## config.mk

```make
export PLATFORM = asap7
export DESIGN_NAME = prog_loader
export DESIGN_NICKNAME = d
export VERILOG_FILES = /design/src/rtl/prog_loader.sv
export SDC_FILE = /design/constraint.sdc
export NUM_CORES = 1
export LEC_CHECK = 0
export BUFFER_PORTS_ARGS = -buffer_cell BUFx2_ASAP7_75t_R
export CAP_MARGIN = 20
export CORE_MARGIN = 1
export CORE_UTILIZATION = 45
export CORNER = BC
export CTS_CLUSTER_DIAMETER = 25
export DETAILED_ROUTE_END_ITERATION = 10
export GPL_ROUTABILITY_DRIVEN = 0
export PLACE_DENSITY = 0.73
export SLEW_MARGIN = 25
export SYNTH_ARGS = -nofsm -noshare
export SYNTH_HDL_FRONTEND = slang
export SYNTH_SLANG_ARGS = --single-unit
```

## constraint.sdc

```tcl
# times in ps, capacitances in fF
create_clock -name clk -period 250 [get_ports clk]
set_input_delay 50 -clock clk [delete_from_list [all_inputs] [get_ports clk]]
set_output_delay 50 -clock clk [all_outputs]
set_load 2 [all_outputs]
```

## src/rtl/prog_loader.sv

```systemverilog
// Boot-time program loader: assembles a byte stream into 16-bit words for instruction memory.
// Holds the core in reset until a frame has been loaded and its XOR checksum verified.
//
// Ports:
//   clk, rst    - clock and synchronous active-high reset
//   start       - 1-cycle pulse that begins a new load (accepted in IDLE/DONE/ERR only)
//   byte_valid  - byte_data holds a stream byte
//   byte_data   - stream byte
//   byte_ready  - loader accepts a byte this cycle
//   imem_we     - 1-cycle write strobe to instruction memory
//   imem_addr   - write address
//   imem_wdata  - write data {high byte, low byte}
//   cpu_rst     - reset to the core, released only when a load has been verified
//   load_done   - load complete and checksum good (level)
//   load_err    - checksum mismatch or stream timeout (level)
//
// Frame: COUNT byte N (0 means 2**ADDR_W words), N (hi, lo) byte pairs, then a CHK byte.
module prog_loader #(
  parameter int ADDR_W  = 8,
  parameter int TIMEOUT = 1023
) (
  input  logic              clk,
  input  logic              rst,
  input  logic              start,
  input  logic              byte_valid,
  input  logic [7:0]        byte_data,
  output logic              byte_ready,
  output logic              imem_we,
  output logic [ADDR_W-1:0] imem_addr,
  output logic [15:0]       imem_wdata,
  output logic              cpu_rst,
  output logic              load_done,
  output logic              load_err
);

  localparam int TW = $clog2(TIMEOUT + 1);
  // One extra index bit so a full-depth load (N=0) ends at 2**ADDR_W.
  localparam int IW = ADDR_W + 1;

  typedef enum logic [2:0] {
    IDLE,
    CNT,
    HI,
    LO,
    CHK,
    DONE,
    ERR
  } state_t;

  state_t        state;
  logic [7:0]    checksum;
  logic [7:0]    hi_byte;
  logic [TW-1:0] timer;
  logic [IW-1:0] idx;
  logic [IW-1:0] n_words;

  logic          accept;
  logic          timed_out;
  logic [IW-1:0] idx_next;
  logic [IW-1:0] count_words;

  assign accept      = byte_valid && byte_ready;
  assign timed_out   = (timer == TW'(TIMEOUT));
  assign idx_next    = idx + IW'(1);
  assign count_words = (byte_data == 8'd0) ? (IW'(1) << ADDR_W)
                                           : IW'(byte_data);

  // byte_ready is registered alongside the state, so it is high exactly
  // while the state is CNT, HI, LO or CHK; it doubles as the "loading" flag.
  always_ff @(posedge clk) begin
    imem_we <= 1'b0;
    if (rst) begin
      state      <= IDLE;
      byte_ready <= 1'b0;
      imem_addr  <= '0;
      imem_wdata <= '0;
      cpu_rst    <= 1'b1;
      load_done  <= 1'b0;
      load_err   <= 1'b0;
      checksum   <= '0;
      timer      <= '0;
      idx        <= '0;
      n_words    <= '0;
      hi_byte    <= '0;
    end else if (byte_ready && timed_out) begin
      // Stall limit wins over a byte offered in the same cycle.
      state      <= ERR;
      byte_ready <= 1'b0;
      load_err   <= 1'b1;
    end else begin
      if (byte_ready) begin
        timer <= accept ? '0 : timer + TW'(1);
      end
      unique case (state)
        IDLE, DONE, ERR: begin
          if (start) begin
            state      <= CNT;
            byte_ready <= 1'b1;
            cpu_rst    <= 1'b1;
            load_done  <= 1'b0;
            load_err   <= 1'b0;
            checksum   <= '0;
            timer      <= '0;
            idx        <= '0;
          end
        end
        CNT: begin
          if (accept) begin
            n_words  <= count_words;
            checksum <= checksum ^ byte_data;
            state    <= HI;
          end
        end
        HI: begin
          if (accept) begin
            hi_byte  <= byte_data;
            checksum <= checksum ^ byte_data;
            state    <= LO;
          end
        end
        LO: begin
          if (accept) begin
            checksum   <= checksum ^ byte_data;
            imem_we    <= 1'b1;
            imem_addr  <= idx[ADDR_W-1:0];
            imem_wdata <= {hi_byte, byte_data};
            idx        <= idx_next;
            state      <= (idx_next == n_words) ? CHK : HI;
          end
        end
        CHK: begin
          // The check byte itself is not folded into the checksum.
          if (accept) begin
            byte_ready <= 1'b0;
            if (byte_data == checksum) begin
              state     <= DONE;
              load_done <= 1'b1;
              cpu_rst   <= 1'b0;
            end else begin
              state    <= ERR;
              load_err <= 1'b1;
            end
          end
        end
        default: begin
          state      <= IDLE;
          byte_ready <= 1'b0;
        end
      endcase
    end
  end

endmodule

```

==> flow_summary.yaml <==
status:
  status: "completed"
logic_synthesis:
  synth-adder-area-share_pct: 0.227
  synth_area_leader_cell: "DFFHQNx1"
  ys_types: 36
  synthArstFlopShare_pct: 0
  netlist_top_cells_area: "DFFHQNx1, OA211x2, NAND2x1, INVx1, XNOR2x2"
  synth_comb_area_leader: "simple AND/OR/NAND/NOR gates"
  synth_top_area_share_pct: 38.3
  syn_inst: 445
  synth_seq_cells: 76
  avgSynthCellArea_sq_um: 0.130
  yosys.area_share.simple_pct: 23.9
  yosys_warnings: 1
  syn-cell-area_sq_um: 57.9
  ys_seq_area_share_pct: 38.3
  synth_flop_cell: "DFFHQNx1"
  synth_compound_area_share_pct: 20.4
  synth_xor_xnor_area_share_pct: 7.53
  synth_nets: 457
route:
  m2_length_um: 398
  drc: 0
  drt_iter0_markers: 97
  vias: 3890
  highest_layer: "M5"
  ant_nets: 0
  avgViaCountPerCell: 6.84
  routed_wl_um: 1010
  wire_per_inst_um: 1.77
  m3_wirelength_um: 509
  drt_pass1_iterations: 3
  wl_m4_um: 66
power_and_ir_drop:
  cellInternalPower_uw: 992
  power_frac_comb_pct: 37.0
  p_clk_share_pct: 24.5
  power_leakage_nw: 43.5
  switchingPower_uw: 494
  total_power_mw: 1.49
  peakVddDrop_mv: 10.8
  p_seq_share_pct: 38.5
  swShare_pct: 33.2
  power_density_mw_per_mm2: 23300
timing:
  hold_viol: 0
  finalSetupViolCount: 0
  worstMarginPinSlew_ps: 86.8
  rsz0062_at_grt: "no"
  finalSetupTns_ps: 0
  fmax_mhz: 4160
  clock_skew_ps: 3.40
  timing.final.crit_share_pct: 96.1
  maxSlewViolCount: 0
  maxSlewHeadroom_pct: 72.9
  fin_crit_ps: 240
  setup_slack_ps: 9.84
clock_tree:
  clockRootBuffer: "BUFx4"
  numCtsBuffers: 9
  cts_tree: "done"
  h-tree-depth: 3
  clk_pin_slew_worst_paths_ps: 19
  clockBufferDepth: 2
  cts_setup_buffers: 0
  clock-sinks: 76
  cts-resized-gates: 0
  insertion_delay_ps: 48
  hold_buffers: 0
placement:
  dp_hpwl_um: 714
  port_buffers: 40
  dpl_worst_slack_ps: 14.3
  placed_area_sq_um: 61.8
worst_setup_path:
  arrival_ps: 281
  crit_fanout: 42
  crit_path_start_kind: "flip-flop"
  cpPeakStageDelay_ps: 46
  worstRegToRegCells: 6
  required_ps: 291
  crit_path_end_kind: "flip-flop"
  critical_path_class: "flip-flop to flip-flop"
  crit_family: "simple AND/OR/NAND/NOR gates"
  crit_cells: 6
  slowest_stage: "DFFHQNx1"
  path_cells: "OR4x2, OR3x1, AND3x1, BUFx6f, NAND2x1, OA211x2"
  path_buf_inv: 1
cells_and_area:
  final_area_sq_um: 63.9
  final_cell_mix: "DFFHQNx1, INVx1, NAND2x1, OA211x2, BUFx2"
  diodes: 0
  layout_commonest_cell: "DFFHQNx1"
  fillerInstances: 631
  fin_nets: 494
  drive_gt1_share_pct: 39.2
  area_delta_synth_final_pct: 10.2
floorplan:
  coreArea_sq_um: 125
  dieArea_sq_um: 178
  rows: 41
  initial_utilization_pct: 46.4
  ioPinCount: 41
  die_w_um: 13.3
  die_h_um: 13.3
global_routing:
  grt_pass1_wl_um: 1650
  grtUsageTotal_pct: 7.11
  overflow: 0
  grt_start_max_net_pins: 58
  grt_pass1_vias: 3678
job:
  maxCapViolCount: 0
worst_hold_path:
  min_path_type: "input port to flip-flop"
  holdPathStages: 2
cells in the mapped netlist (9+ instances only):
| cell type | count |
|---|---|
| XOR2x2 | 12 |
| DFFHQNx1 | 76 |
| AND3x1 | 19 |
| OAI21x1 | 12 |
| OR2x2 | 13 |
| AOI21x1 | 9 |
| XNOR2x2 | 13 |
| NOR2x1 | 9 |
| AND2x2 | 13 |
| INVx1 | 56 |
| NAND2x1 | 52 |
| OA211x2 | 45 |
| OR4x1 | 9 |
| OA21x2 | 14 |
| BUFx2 | 19 |
| OR3x1 | 18 |
| AO21x1 | 10 |
sequential cells by signal, summed over array words and instances, names as in the netlist:
name,count
imem_wdata,16
byte_ready,1
idx,9
state,3
imem_addr,8
imem_we,1
checksum,8
timer,10
hi_byte,8
load_done,1
load_err,1
cpu_rst,1
n_words,9
layer usage:
layer / track usage, % / vias up
M4: 2.39 / 37
M3: 14.4 / 160
M1: - / 1584
M6: 0 / 0
M5: 2.37 / 0
M7: 0 / -
M2: 15.5 / 2109
power by group through the flow:
stage               Sequential [mW]  Combinational (mW)  Clock, mW
floorplan                     0.584               0.511          0
global placement              0.590               0.540          0
detailed placement            0.591               0.548          0
CTS                           0.573               0.549      0.367
global route                  0.575               0.573      0.380
finish                        0.572               0.550      0.363
per-stage QoR:
| stage | cells | hold slack [ps] | util, % |
|---|---|---|---|
| after floorplan | 445 | 38.0 | - |
| after global placement | 553 | 39.7 | 49.5 |
| after detailed placement | 553 | 40.3 | 49.5 |
| after CTS | 569 | 27.7 | 51.1 |
| after global routing | 569 | 25.7 | 51.1 |
| final | 569 | 28.3 | 51.1 |
cells by family (layout without fill, tap and decap cells):
logic type | Yosys count | in the layout
AO/OA/AOI/OAI | 103 | 103
buffers and inverters | 88 | 130
flip-flops | 76 | 76
XOR/XNOR | 27 | 27
adder cells (fa/ha/maj) | 1 | 1
AND/OR/NAND/NOR | 150 | 150
cell type report:
class                   count  area [sq um]  share of cell area [%]
multi-input cells         281          30.2                    47.3
inverters                  56          2.45                    3.84
well taps                  82          2.39                    3.74
flip-flops and latches     76          22.2                    34.7
clock buffers              13          1.78                    2.79
clock inverters             3         0.292                   0.457
repair buffers             58          4.61                    7.21
worst register-to-register path, delay by kind of cell (launching register included):
kind	cells	stage delay [ps]
AOI/OAI and AO/OA	1	22
DFF	1	46
and+or+nand+nor	4	148
buffers and inverters	1	18
worst paths after layout:
check                              start                     endpoint  slack (ps)
setup / recovery   timer[4]$_SDFFE_PP0N_  imem_wdata[15]$_SDFFE_PP0P_          10
setup reg to reg   timer[4]$_SDFFE_PP0N_  imem_wdata[15]$_SDFFE_PP0P_          10
hold reg to reg   load_done$_SDFFE_PP0P_       load_done$_SDFFE_PP0P_          40
hold / removal              byte_data[0]      n_words[0]$_SDFFE_PP0P_          28
No activity file was read; power rests on OpenSTA's default activity.
